[config.mk]
export PLATFORM = ihp-sg13g2
export DESIGN_NAME = program_loader
export DESIGN_NICKNAME = d
export VERILOG_FILES = /design/src/rtl/program_loader.sv
export SDC_FILE = /design/constraint.sdc
export NUM_CORES = 1
export LEC_CHECK = 0
export BUFFER_PORTS_ARGS = -buffer_cell sg13g2_buf_2
export CORE_MARGIN = 17
export CORE_UTILIZATION = 26
export CTS_CLUSTER_DIAMETER = 30
export CTS_CLUSTER_SIZE = 5
export DETAILED_ROUTE_END_ITERATION = 8
export GPL_ROUTABILITY_DRIVEN = 0
export PLACE_DENSITY = 0.39
export SYNTH_ARGS = -nofsm -noshare
export SYNTH_HDL_FRONTEND = slang
export SYNTH_SLANG_ARGS = --single-unit
[constraint.sdc]
create_clock -name clk -period 2.4 [get_ports clk]
set_input_delay 0.36 -clock clk [delete_from_list [all_inputs] [get_ports clk]]
set_output_delay 0.36 -clock clk [all_outputs]
set_load 0.03 [all_outputs]
[src/rtl/program_loader.sv]
// program_loader: streams a host program into instruction memory, then boots
// and supervises one CPU run.
//
// Session flow: IDLE/DONE --start--> LOAD --last word--> BOOT (1 cycle)
//               --> RUN --EOE--> DONE
//
// Ports:
//   clk, reset      rising-edge clock, synchronous active-high reset
//   start           one-cycle pulse starting a session (ignored while busy)
//   load_valid/load_data/load_last/load_ready
//                   host word stream; a word is taken when valid & ready
//   mem_we/mem_addr/mem_wdata
//                   instruction memory write port, one cycle after a handshake
//   cpu_reset       held high everywhere except RUN
//   EOE             end of execution from the CPU (only sampled in RUN)
//   busy/done       session status (busy in LOAD/BOOT/RUN, done in DONE)
//   cycle_count     saturating count of RUN cycles
//   error           truncated load (memory filled without load_last) or
//                   watchdog expiry
//
// Build option: define LOADER_TIMEOUT_EN to end RUN with error once
// cycle_count reaches TIMEOUT_CYCLES without EOE.
module program_loader #(
  parameter int DATA_WIDTH     = 16,
  parameter int ADDR_WIDTH     = 8,
  parameter int CYCLE_WIDTH    = 32,
  parameter int TIMEOUT_CYCLES = 65535
) (
  input  logic                   clk,
  input  logic                   reset,
  input  logic                   start,
  input  logic                   load_valid,
  input  logic [DATA_WIDTH-1:0]  load_data,
  input  logic                   load_last,
  output logic                   load_ready,
  output logic                   mem_we,
  output logic [ADDR_WIDTH-1:0]  mem_addr,
  output logic [DATA_WIDTH-1:0]  mem_wdata,
  output logic                   cpu_reset,
  input  logic                   EOE,
  output logic                   busy,
  output logic                   done,
  output logic [CYCLE_WIDTH-1:0] cycle_count,
  output logic                   error
);

  typedef enum logic [2:0] {
    S_IDLE,
    S_LOAD,
    S_BOOT,
    S_RUN,
    S_DONE
  } state_t;

  state_t                 state;
  logic [ADDR_WIDTH-1:0]  ptr;
  logic                   handshake;
  logic                   ptr_at_end;
  logic [CYCLE_WIDTH-1:0] count_inc;

  assign handshake  = load_valid & load_ready;
  assign ptr_at_end = (ptr == '1);
  // Saturating increment: the counter sticks at all-ones.
  assign count_inc  = (cycle_count == '1) ? cycle_count
                                          : cycle_count + CYCLE_WIDTH'(1);

`ifdef LOADER_TIMEOUT_EN
  localparam logic [CYCLE_WIDTH-1:0] TIMEOUT_LIMIT = CYCLE_WIDTH'(TIMEOUT_CYCLES);
`else
  logic unused_timeout;
  assign unused_timeout = ^TIMEOUT_CYCLES;
`endif

  // Status outputs are registered alongside each state transition so they
  // change exactly when the state does.
  always_ff @(posedge clk) begin
    if (reset) begin
      state       <= S_IDLE;
      ptr         <= '0;
      load_ready  <= 1'b0;
      mem_we      <= 1'b0;
      mem_addr    <= '0;
      mem_wdata   <= '0;
      cpu_reset   <= 1'b1;
      busy        <= 1'b0;
      done        <= 1'b0;
      cycle_count <= '0;
      error       <= 1'b0;
    end else begin
      mem_we <= 1'b0;
      case (state)
        S_IDLE, S_DONE: begin
          if (start) begin
            state       <= S_LOAD;
            ptr         <= '0;
            cycle_count <= '0;
            error       <= 1'b0;
            load_ready  <= 1'b1;
            busy        <= 1'b1;
            done        <= 1'b0;
          end
        end

        S_LOAD: begin
          if (handshake) begin
            mem_we    <= 1'b1;
            mem_addr  <= ptr;
            mem_wdata <= load_data;
            // Filling the last address without load_last ends the load as
            // truncated; the pointer is held rather than wrapped.
            if (load_last || ptr_at_end) begin
              state      <= S_BOOT;
              load_ready <= 1'b0;
              if (!load_last) begin
                error <= 1'b1;
              end
            end
            if (!ptr_at_end) begin
              ptr <= ptr + ADDR_WIDTH'(1);
            end
          end
        end

        S_BOOT: begin
          state     <= S_RUN;
          cpu_reset <= 1'b0;
        end

        S_RUN: begin
          cycle_count <= count_inc;
          if (EOE) begin
            state     <= S_DONE;
            cpu_reset <= 1'b1;
            busy      <= 1'b0;
            done      <= 1'b1;
          end
`ifdef LOADER_TIMEOUT_EN
          else if (count_inc >= TIMEOUT_LIMIT) begin
            state     <= S_DONE;
            cpu_reset <= 1'b1;
            busy      <= 1'b0;
            done      <= 1'b1;
            error     <= 1'b1;
          end
`endif
        end

        default: begin
          state      <= S_IDLE;
          load_ready <= 1'b0;
          cpu_reset  <= 1'b1;
          busy       <= 1'b0;
          done       <= 1'b0;
        end
      endcase
    end
  end

endmodule

==> flow_summary_export.csv, run 1 <==
group,metric,value,unit
timing,fin_skew,5.16,ps
drt,routed_wl,15900,um
run_status,status,"complete, but fails checks",
timing,tns,0,ps
layout,stdcell_count,630,
floorplanning,start_util,0.268,
place,numPlacedInstances,606,
setup_path,path_cells,"nand4_1, nor4_2, buf_1, nand4_1, or3_1, a21oi_1",
drt,drt_first_iter_violations,162,
setup_path,path_class,"flip-flop to flip-flop",
synth,ys_ff_latch,73,
setup_path,slowest_delay,360,ps
synth,synthesis.instances,451,
layout,antenna_cells,0,
floorplanning,fp-row-count,43,
timing,slew_viol_final,0,
floorplanning,dieArea,40300,um2
layout,nets,647,
clocking,clock_latency,300,ps
floorplanning,die_y,201,um
clocking,numCtsBuffers,17,
place,dpl.hpwl,12500,um
timing,rsz0062_at_grt,"no",
clocking,cts_tree,"built",
synth,syn_area_per_cell,16.0,um2
global_routing,first_global_vias,3700,
power_and_ir_drop,finalPower,3.35,mW
setup_path,worstSetupEndpointType,"flip-flop",
setup_path,path_buf_inv,1,
power_and_ir_drop,p_clk_frac,0.429,
synth,synth.distinct_cells,34,
floorplanning,pin_count,84,
drt,antenna_left,0,
setup_path,cp_max_fo,8,
setup_path,crit_family,"simple AND/OR/NAND/NOR gates",
power_and_ir_drop,power_frac_comb,0.064,
setup_path,critPathMostFrequentCell,"nand4_1",
clocking,ctsHoldBuffers,0,
power_and_ir_drop,ir_worst_vdd,4.14,mV
timing,setup_viol,0,
timing,max_slew_margin,0.842,
drt,remaining_drc_errors,0,
worst_hold_path,min_path_type,"input port to flip-flop",
floorplanning,die_w,201,um
synth,synthFlopType,"dfrbpq_1",
clocking,clock-sinks,73,
layout,fillCellCount,1833,
power_and_ir_drop,seqPwrFrac,0.507,
power_and_ir_drop,switching_power,0.593,mW
clocking,ctsResizeCount,0,
floorplanning,core_area,27000,um2
power_and_ir_drop,pwr_density_cell,365,nW/um2
timing,fin_crit,1690,ps
synth,ys_seq_area_frac,0.495,
setup_path,cp-start-kind,"flip-flop",
clocking,cts-root-buf,"buf_8",
clocking,path_clk_slew,30,ps
job,max-cap-violations,0,
power_and_ir_drop,internal_power,2.75,mW
layout,final_cell_mix,"buf_2 (83), dfrbpq_1 (73), tiehi (73)",
layout,regArea,3580,um2
timing,tightest_slew,396,ps
global_routing,grt_max_degree,17,
timing,fmax,593,MHz
global_routing,grt_pass1_wl,24600,um
floorplanning,nWellTaps,0,
layout,final_common_cell,"buf_2",
clocking,ctsLongestPathBuffers,2,
drt,wire_per_inst,25.3,um
power_and_ir_drop,p_leak,1140,nW
timing,hold_viol_final,0,
synth,synth_area,7230,um2
layout,multi_input_area,3200,um2
layout,areaGrowthSynthToFinish,26.7,%
clocking,cts_setup_buffers,0,
global_routing,gr-total-overflow,0,
timing,min_period_over_period,0.703,
drt,num_vias,3520,
timing,fanout_violations,1,
global_routing,grt_use_total,0.0547,
clocking,htree_num_levels,4,
run_status,violations,"max-fanout violations",
power_and_ir_drop,switching_share,0.177,
global_routing,antenna_found_initial,0,
setup_path,critPathArrivalTime,1850,ps
setup_path,crit_path_top_delay_cell,"nand4_1",
place,io_buffers,83,
setup_path,cp.required,2570,ps
drt,drt_first_pass_iters,4,
layout,drive_gt1_frac,0.171,
drt,via_per_inst,5.59,
synth,yosysWarnings,1,
-- cell families after synthesis --
group / count (synthesis) / share of synthesized area
multiplexers: 14 / 0.0351
XOR/XNOR: 1 / 0.00201
other: 1 / 0.00100
flip-flops: 73 / 0.495
AO/OA/AOI/OAI: 98 / 0.132
buffers and inverters: 47 / 0.0620
AND/OR/NAND/NOR: 217 / 0.273
-- power groups by stage --
| stage | clock, mW | sequential, mW | combinational, mW |
|---|---|---|---|
| finish | 1.44 | 1.70 | 0.215 |
| global route | 1.53 | 1.70 | 0.242 |
| global placement | 0 | 1.71 | 0.218 |
| floorplan | 0 | 1.72 | 0.137 |
| CTS | 1.48 | 1.70 | 0.217 |
| detailed placement | 0 | 1.71 | 0.217 |
-- routing by layer --
layer   global-route usage  up-vias  part of all wire  wire (um)
Metal1                   -     1910                 -          -
Metal2               0.130     1571              0.52       8240
Metal3              0.0927       39              0.47       7500
Metal4                   0        0             0.011        177
Metal5                   0        -                 0          0
-- tightest hold or removal path, delay by kind of cell --
kind	cells	cell delay (ps)
buffers and inverters	1	60
and+or+nand+nor	1	30
AOI/OAI and AO/OA	1	50
-- metrics by stage --
stage,utilization,hold slack [ps],setup slack (ps),area (um2)
final,0.339,231,713,9160
after global routing,0.339,200,572,9160
after CTS,0.339,201,716,9160
after detailed placement,0.310,281,729,8370
after global placement,0.310,278,762,8370
after floorplan,-,282,946,7750
-- registers in the layout, summed over array words and instances (netlist names) --
register     cells
cycle_count     32
state            3
ptr              8
error            1
mem_addr         8
mem_wdata       16
load_ready       1
mem_we           1
cpu_reset        1
busy             1
done             1
-- synthesized netlist by cell type (4+ instances only) --
master	number	area [um2]
dfrbpq_1	73	3580
nand2_1	67	486
a21oi_1	51	463
nor2_1	33	240
and2_1	25	227
o21ai_1	24	218
buf_1	20	145
nand4_1	16	174
inv_1	15	81.6
nand3_1	15	136
mux2_1	14	254
a22oi_1	12	130
nor3_1	11	99.8
and3_1	8	102
a21o_1	7	88.9
buf_8	7	165
nor2b_1	7	63.5
and4_1	6	87.1
nand2b_1	5	45.4
or3_1	5	63.5
nand3b_1	4	50.8
nor4_1	4	43.5
-- area by class of cell --
cell class / instances / share of cell area
flip-flops and latches: 73 / 0.390
multi-input cells: 330 / 0.349
repair buffers: 115 / 0.108
clock buffers: 17 / 0.0818
tie cells: 73 / 0.0578
inverters: 15 / 0.00891
clock inverters: 7 / 0.00416
-- worst paths after layout --
| kind | start | to | slack [ps] | depth (start not counted) |
|---|---|---|---|---|
| setup reg to reg | cycle_count[8] | cycle_count[26] | 710 | 6 |
| setup / recovery | cycle_count[8] | cycle_count[26] | 710 | 6 |
| hold reg to reg | done | done | 280 | 2 |
| hold / removal | load_data[4] | mem_wdata[4] | 230 | 3 |
Power figures use the tool's default switching activity.
==> run 2: changes to the inputs <==
--- a/config.mk
+++ b/config.mk
@@ -12,7 +12,7 @@
 export CTS_CLUSTER_SIZE = 5
 export DETAILED_ROUTE_END_ITERATION = 8
 export GPL_ROUTABILITY_DRIVEN = 0
-export PLACE_DENSITY = 0.39
+export PLACE_DENSITY = 0.41
 export SYNTH_ARGS = -nofsm -noshare
 export SYNTH_HDL_FRONTEND = slang
 export SYNTH_SLANG_ARGS = --single-unit
==> constraint.sdc (replaced) <==
create_clock -name clk -period 1.5 [get_ports clk]
set_input_delay 0.225 -clock clk [delete_from_list [all_inputs] [get_ports clk]]
set_output_delay 0.225 -clock clk [all_outputs]
set_load 0.03 [all_outputs]
==> flow_summary_export.csv, run 2 (synthesis gave the netlist of run 1 again) <==
group,metric,value,unit
clocking,cts-root-buf,"buf_8",
layout,drive_gt1_frac,0.178,
setup_path,rr_worst_depth,7,
global_routing,first_global_vias,3975,
layout,top_register,"cycle_count",
timing,max_slew_margin,0.845,
layout,design_area,9540,um2
clocking,ctsHoldBuffers,0,
timing,fin_skew,11.4,ps
layout,final_cell_mix,"buf_2 (91), dfrbpq_1 (73), tiehi (73)",
job,max-cap-violations,0,
power_and_ir_drop,ir_worst_vdd,8.85,mV
global_routing,gr-total-overflow,0,
power_and_ir_drop,power_frac_comb,0.068,
drt,remaining_drc_errors,0,
drt,wl_metal4,77,um
setup_path,r2r_setup_slack,90,ps
drt,routed_wl,16400,um
timing,hold_viol_final,0,
timing,tightest_slew,389,ps
power_and_ir_drop,seqPwrFrac,0.503,
timing,fmax,711,MHz
floorplanning,start_util,0.268,
drt,num_vias,3628,
drt,drt_first_iter_violations,135,
floorplanning,pin_count,84,
layout,final_common_cell,"buf_2",
power_and_ir_drop,p_clk_frac,0.429,
run_status,status,"complete, but fails checks",
worst_hold_path,min_path_cells,3,
setup_path,path_class,"flip-flop to flip-flop",
timing,tns,0,ps
power_and_ir_drop,switching_share,0.178,
place,dpl.hpwl,13000,um
timing,min_period_over_period,0.938,
setup_path,worstSetupEndpointType,"flip-flop",
setup_path,crit_path_top_delay_cell,"nor4_2",
layout,top_regs,"cycle_count x32, mem_wdata x16",
place,post_dp_cell_area,8750,um2
clocking,ctsLongestPathBuffers,2,
setup_path,path_buf_inv,2,
floorplanning,nWellTaps,0,
floorplanning,dieArea,40300,um2
layout,largest_reg_flops,32,
power_and_ir_drop,internal_power,4.43,mW
clocking,path_clk_slew,30,ps
clocking,numCtsBuffers,17,
floorplanning,die_w,201,um
clocking,clock_latency,300,ps
setup_path,cp_max_fo,8,
floorplanning,fp-row-count,43,
power_and_ir_drop,p_leak,1130,nW
setup_path,cp-start-kind,"flip-flop",
timing,rsz0062_at_grt,"no",
clocking,clock-sinks,73,
clocking,cts_tree,"built",
global_routing,grt_use_total,0.0568,
global_routing,antenna_found_initial,0,
layout,nets,690,
timing,slew_viol_final,0,
drt,drt_first_pass_iters,4,
timing,fin_crit,1410,ps
drt,wirelength_metal2,8710,um
drt,wire_per_inst,24.4,um
layout,antenna_cells,0,
timing,fanout_violations,1,
setup_path,path_cells,"nand4_1, nor4_2, nand4_1, buf_2, buf_2, nand4_1, mux2_1",
run_status,violations,"max-fanout violations",
setup_path,slowest_delay,270,ps
setup_path,cp.required,1680,ps
layout,areaGrowthSynthToFinish,32.0,%
place,io_buffers,83,
timing,setup_viol,0,
floorplanning,die_y,201,um
setup_path,crit_cells,7,
power_and_ir_drop,switching_power,0.958,mW
drt,dr_wl_metal3,7620,um
drt,via_per_inst,5.39,
drt,antenna_left,0,
setup_path,critPathArrivalTime,1590,ps
setup_path,crit_family,"simple AND/OR/NAND/NOR gates",
setup_path,critPathMostFrequentCell,"nand4_1",
floorplanning,core_area,27000,um2
power_and_ir_drop,pwr_density_cell,564,nW/um2
global_routing,grt_pass1_wl,25700,um
clocking,htree_num_levels,4,
worst_hold_path,min_path_type,"input port to flip-flop",
global_routing,grt_max_degree,17,
-- run 2: worst register-to-register path: cells and delay by family, from the launching register on --
kind                   cells  stage delay [ps]
multiplexers               1              160
flip-flops                 1              180
AND/OR/NAND/NOR            4              680
buffers and inverters      2              270
-- run 2: power groups by stage --
stage	Sequential, mW	Combinational, mW	Clock (mW)
floorplan	2.76	0.220	0
global placement	2.73	0.371	0
detailed placement	2.73	0.371	0
CTS	2.71	0.373	2.37
global route	2.71	0.420	2.46
finish	2.71	0.368	2.31
-- run 2: stage by stage --
step	utilization	power, mW	setup slack (ps)	cells	hold slack, ps
5_1_grt	0.354	5.59	0.212	673	48.9
2_1_floorplan	-	2.98	46.3	523	282
3_3_place_gp	0.324	3.10	105	648	276
3_5_place_dp	0.324	3.10	97.8	648	285
4_1_cts	0.353	5.45	65.7	672	59.2
6_report	0.354	5.38	92.9	673	88.7
-- run 2: what timing repair did --
action                     in CTS  in global routing
resized for setup               0                  0
setup endpoints to repair       0                  9
setup buffers                   0                  1
-- run 2: path summary, 6_finish.rpt --
| path | start | endpoint |
|---|---|---|
| max reg2reg | cycle_count[19] | cycle_count[19] |
| max | cycle_count[19] | cycle_count[19] |
| min | load_data[0] | mem_wdata[0] |
| min reg2reg | done | done |
-- run 2: final cells by class --
type                            count  area [um2]
Fill cell                        1815       17500
Sequential cell                    73        3580
Multi-Input combinational cell    330        3200
Timing Repair Buffer              158        1370
Clock buffer                       17         749
Tie cell                           73         530
Inverter                           15        81.6
Clock inverter                      7        38.1
-- run 2: layer usage --
metal / vias up / share of wire / global-route usage
Metal5: - / 0 / 0
Metal4: 0 / 0.0047 / 0
Metal3: 25 / 0.46 / 0.0956
Metal2: 1603 / 0.53 / 0.136
Metal1: 2000 / - / -
==> run 3: changes to the inputs <==
--- a/config.mk
+++ b/config.mk
@@ -13,6 +13,7 @@
 export DETAILED_ROUTE_END_ITERATION = 8
 export GPL_ROUTABILITY_DRIVEN = 0
 export PLACE_DENSITY = 0.41
+export RECOVER_POWER = 50
 export SYNTH_ARGS = -nofsm -noshare
 export SYNTH_HDL_FRONTEND = slang
 export SYNTH_SLANG_ARGS = --single-unit
==> flow_summary_export.csv, run 3 (synthesis gave the netlist of run 1 again) <==
group,metric,value,unit
power_and_ir_drop,internal_power,4.42,mW
drt,via_per_inst,5.39,
global_routing,grt_use_total,0.0568,
job,max-cap-violations,0,
worst_hold_path,min_path_type,"input port to flip-flop",
place,numPlacedInstances,648,
layout,design_area,9430,um2
setup_path,path_class,"flip-flop to flip-flop",
place,post_dp_cell_area,8750,um2
floorplanning,fp-row-count,43,
layout,largest_reg_flops,32,
layout,areaGrowthSynthToFinish,30.4,%
timing,setup_viol,0,
timing,fin_skew,11.4,ps
setup_path,worstSetupEndpointType,"flip-flop",
global_routing,grt_pass1_wl,25700,um
place,place_ws,97.8,ps
clocking,cts_tree,"built",
timing,min_period_over_period,0.943,
setup_path,slowest_delay,270,ps
power_and_ir_drop,power_frac_comb,0.067,
drt,num_vias,3628,
clocking,htree_num_levels,4,
timing,max_slew_margin,0.845,
setup_path,cp_max_fo,8,
setup_path,path_cells,"nand4_1, nor4_2, nand4_1, buf_2, buf_2, nand4_1, mux2_1",
setup_path,critPathMostFrequentCell,"nand4_1",
setup_path,cp-start-kind,"flip-flop",
run_status,violations,"max-fanout violations",
power_and_ir_drop,pwr_density_cell,570,nW/um2
timing,setup_ws,86.0,ps
run_status,status,"complete, but fails checks",
layout,final_common_cell,"buf_1",
drt,drt_first_iter_violations,125,
setup_path,crit_path_top_delay_cell,"nor4_2",
floorplanning,die_w,201,um
setup_path,cp.required,1680,ps
drt,antenna_left,0,
floorplanning,start_util,0.268,
layout,top_register,"cycle_count",
clocking,numCtsBuffers,17,
power_and_ir_drop,ir_worst_vdd,8.85,mV
timing,hold_viol_final,0,
clocking,path_clk_slew,30,ps
floorplanning,pin_count,84,
layout,antenna_cells,0,
layout,nets,690,
power_and_ir_drop,finalPower,5.38,mW
global_routing,gr-total-overflow,0,
power_and_ir_drop,p_leak,1130,nW
timing,fanout_violations,1,
global_routing,grt_max_degree,17,
timing,tns,0,ps
floorplanning,nWellTaps,0,
global_routing,antenna_found_initial,0,
timing,fin_crit,1410,ps
clocking,ctsResizeCount,0,
power_and_ir_drop,seqPwrFrac,0.503,
drt,drt_first_pass_iters,4,
power_and_ir_drop,switching_power,0.959,mW
layout,stdcell_count,673,
clocking,cts_setup_buffers,0,
clocking,ctsLongestPathBuffers,2,
clocking,clock-sinks,73,
place,io_buffers,83,
layout,top_regs,"cycle_count x32, mem_wdata x16",
drt,wire_per_inst,24.2,um
floorplanning,dieArea,40300,um2
timing,fmax,707,MHz
global_routing,first_global_vias,3975,
clocking,cts-root-buf,"buf_8",
drt,remaining_drc_errors,0,
clocking,ctsHoldBuffers,0,
timing,tightest_slew,390,ps
layout,drive_gt1_frac,0.0847,
drt,routed_wl,16300,um
setup_path,critPathArrivalTime,1590,ps
timing,rsz0062_at_grt,"no",
layout,final_cell_mix,"buf_1 (126), dfrbpq_1 (73), tiehi (73)",
clocking,clock_latency,300,ps
timing,slew_viol_final,0,
floorplanning,die_y,201,um
floorplanning,core_area,27000,um2
power_and_ir_drop,switching_share,0.178,
power_and_ir_drop,p_clk_frac,0.430,
place,dpl.hpwl,13000,um
[run 3: changes by cell type in the layout (fill, tap and decap cells not counted)]
cell,previous run,this run
buf_2,91,28
buf_1,63,126
[run 3: worst paths after layout]
check | slack, ps | cells past startpoint | endpoint | start
worst max register to register | 90 | 7 | cycle_count[19] | cycle_count[19]
worst min-delay path | 90 | 3 | mem_wdata[0] | load_data[0]
worst min register to register | 280 | 2 | done | done
worst max-delay path | 90 | 7 | cycle_count[19] | cycle_count[19]
[run 3: metrics by stage]
stage          hold WS (ps)  utilization
2_1_floorplan           282            -
3_3_place_gp            276        0.324
3_5_place_dp            285        0.324
4_1_cts                59.2        0.353
5_1_grt                48.9        0.349
6_report               88.7        0.349
[run 3: layout make-up]
type                    instances  area, um2
tie cells                      73        530
repair buffers                158       1250
clock inverters                 7       38.1
inverters                      15       81.6
fillers                      1838      17600
clock buffers                  17        749
multi-input cells             330       3200
flip-flops and latches         73       3580
[run 3: routing by layer]
metal	GRT usage	up-vias	routed length, um
Metal5	0	-	0
Metal4	0	0	73
Metal3	0.0956	24	7630
Metal2	0.136	1605	8620
Metal1	-	1999	-
[run 3: power groups by stage]
stage,combinational (mW),sequential [mW],clock [mW]
after floorplan,0.220,2.76,0
after global placement,0.371,2.73,0
after detailed placement,0.371,2.73,0
after CTS,0.373,2.71,2.37
after global routing,0.413,2.71,2.46
final,0.361,2.71,2.31
[run 3: critical path, delay by kind of cell, from the launching register on]
family	cells	cell delay, ps
mux	1	160
buf+inv	2	270
flops	1	180
simple gates	4	680
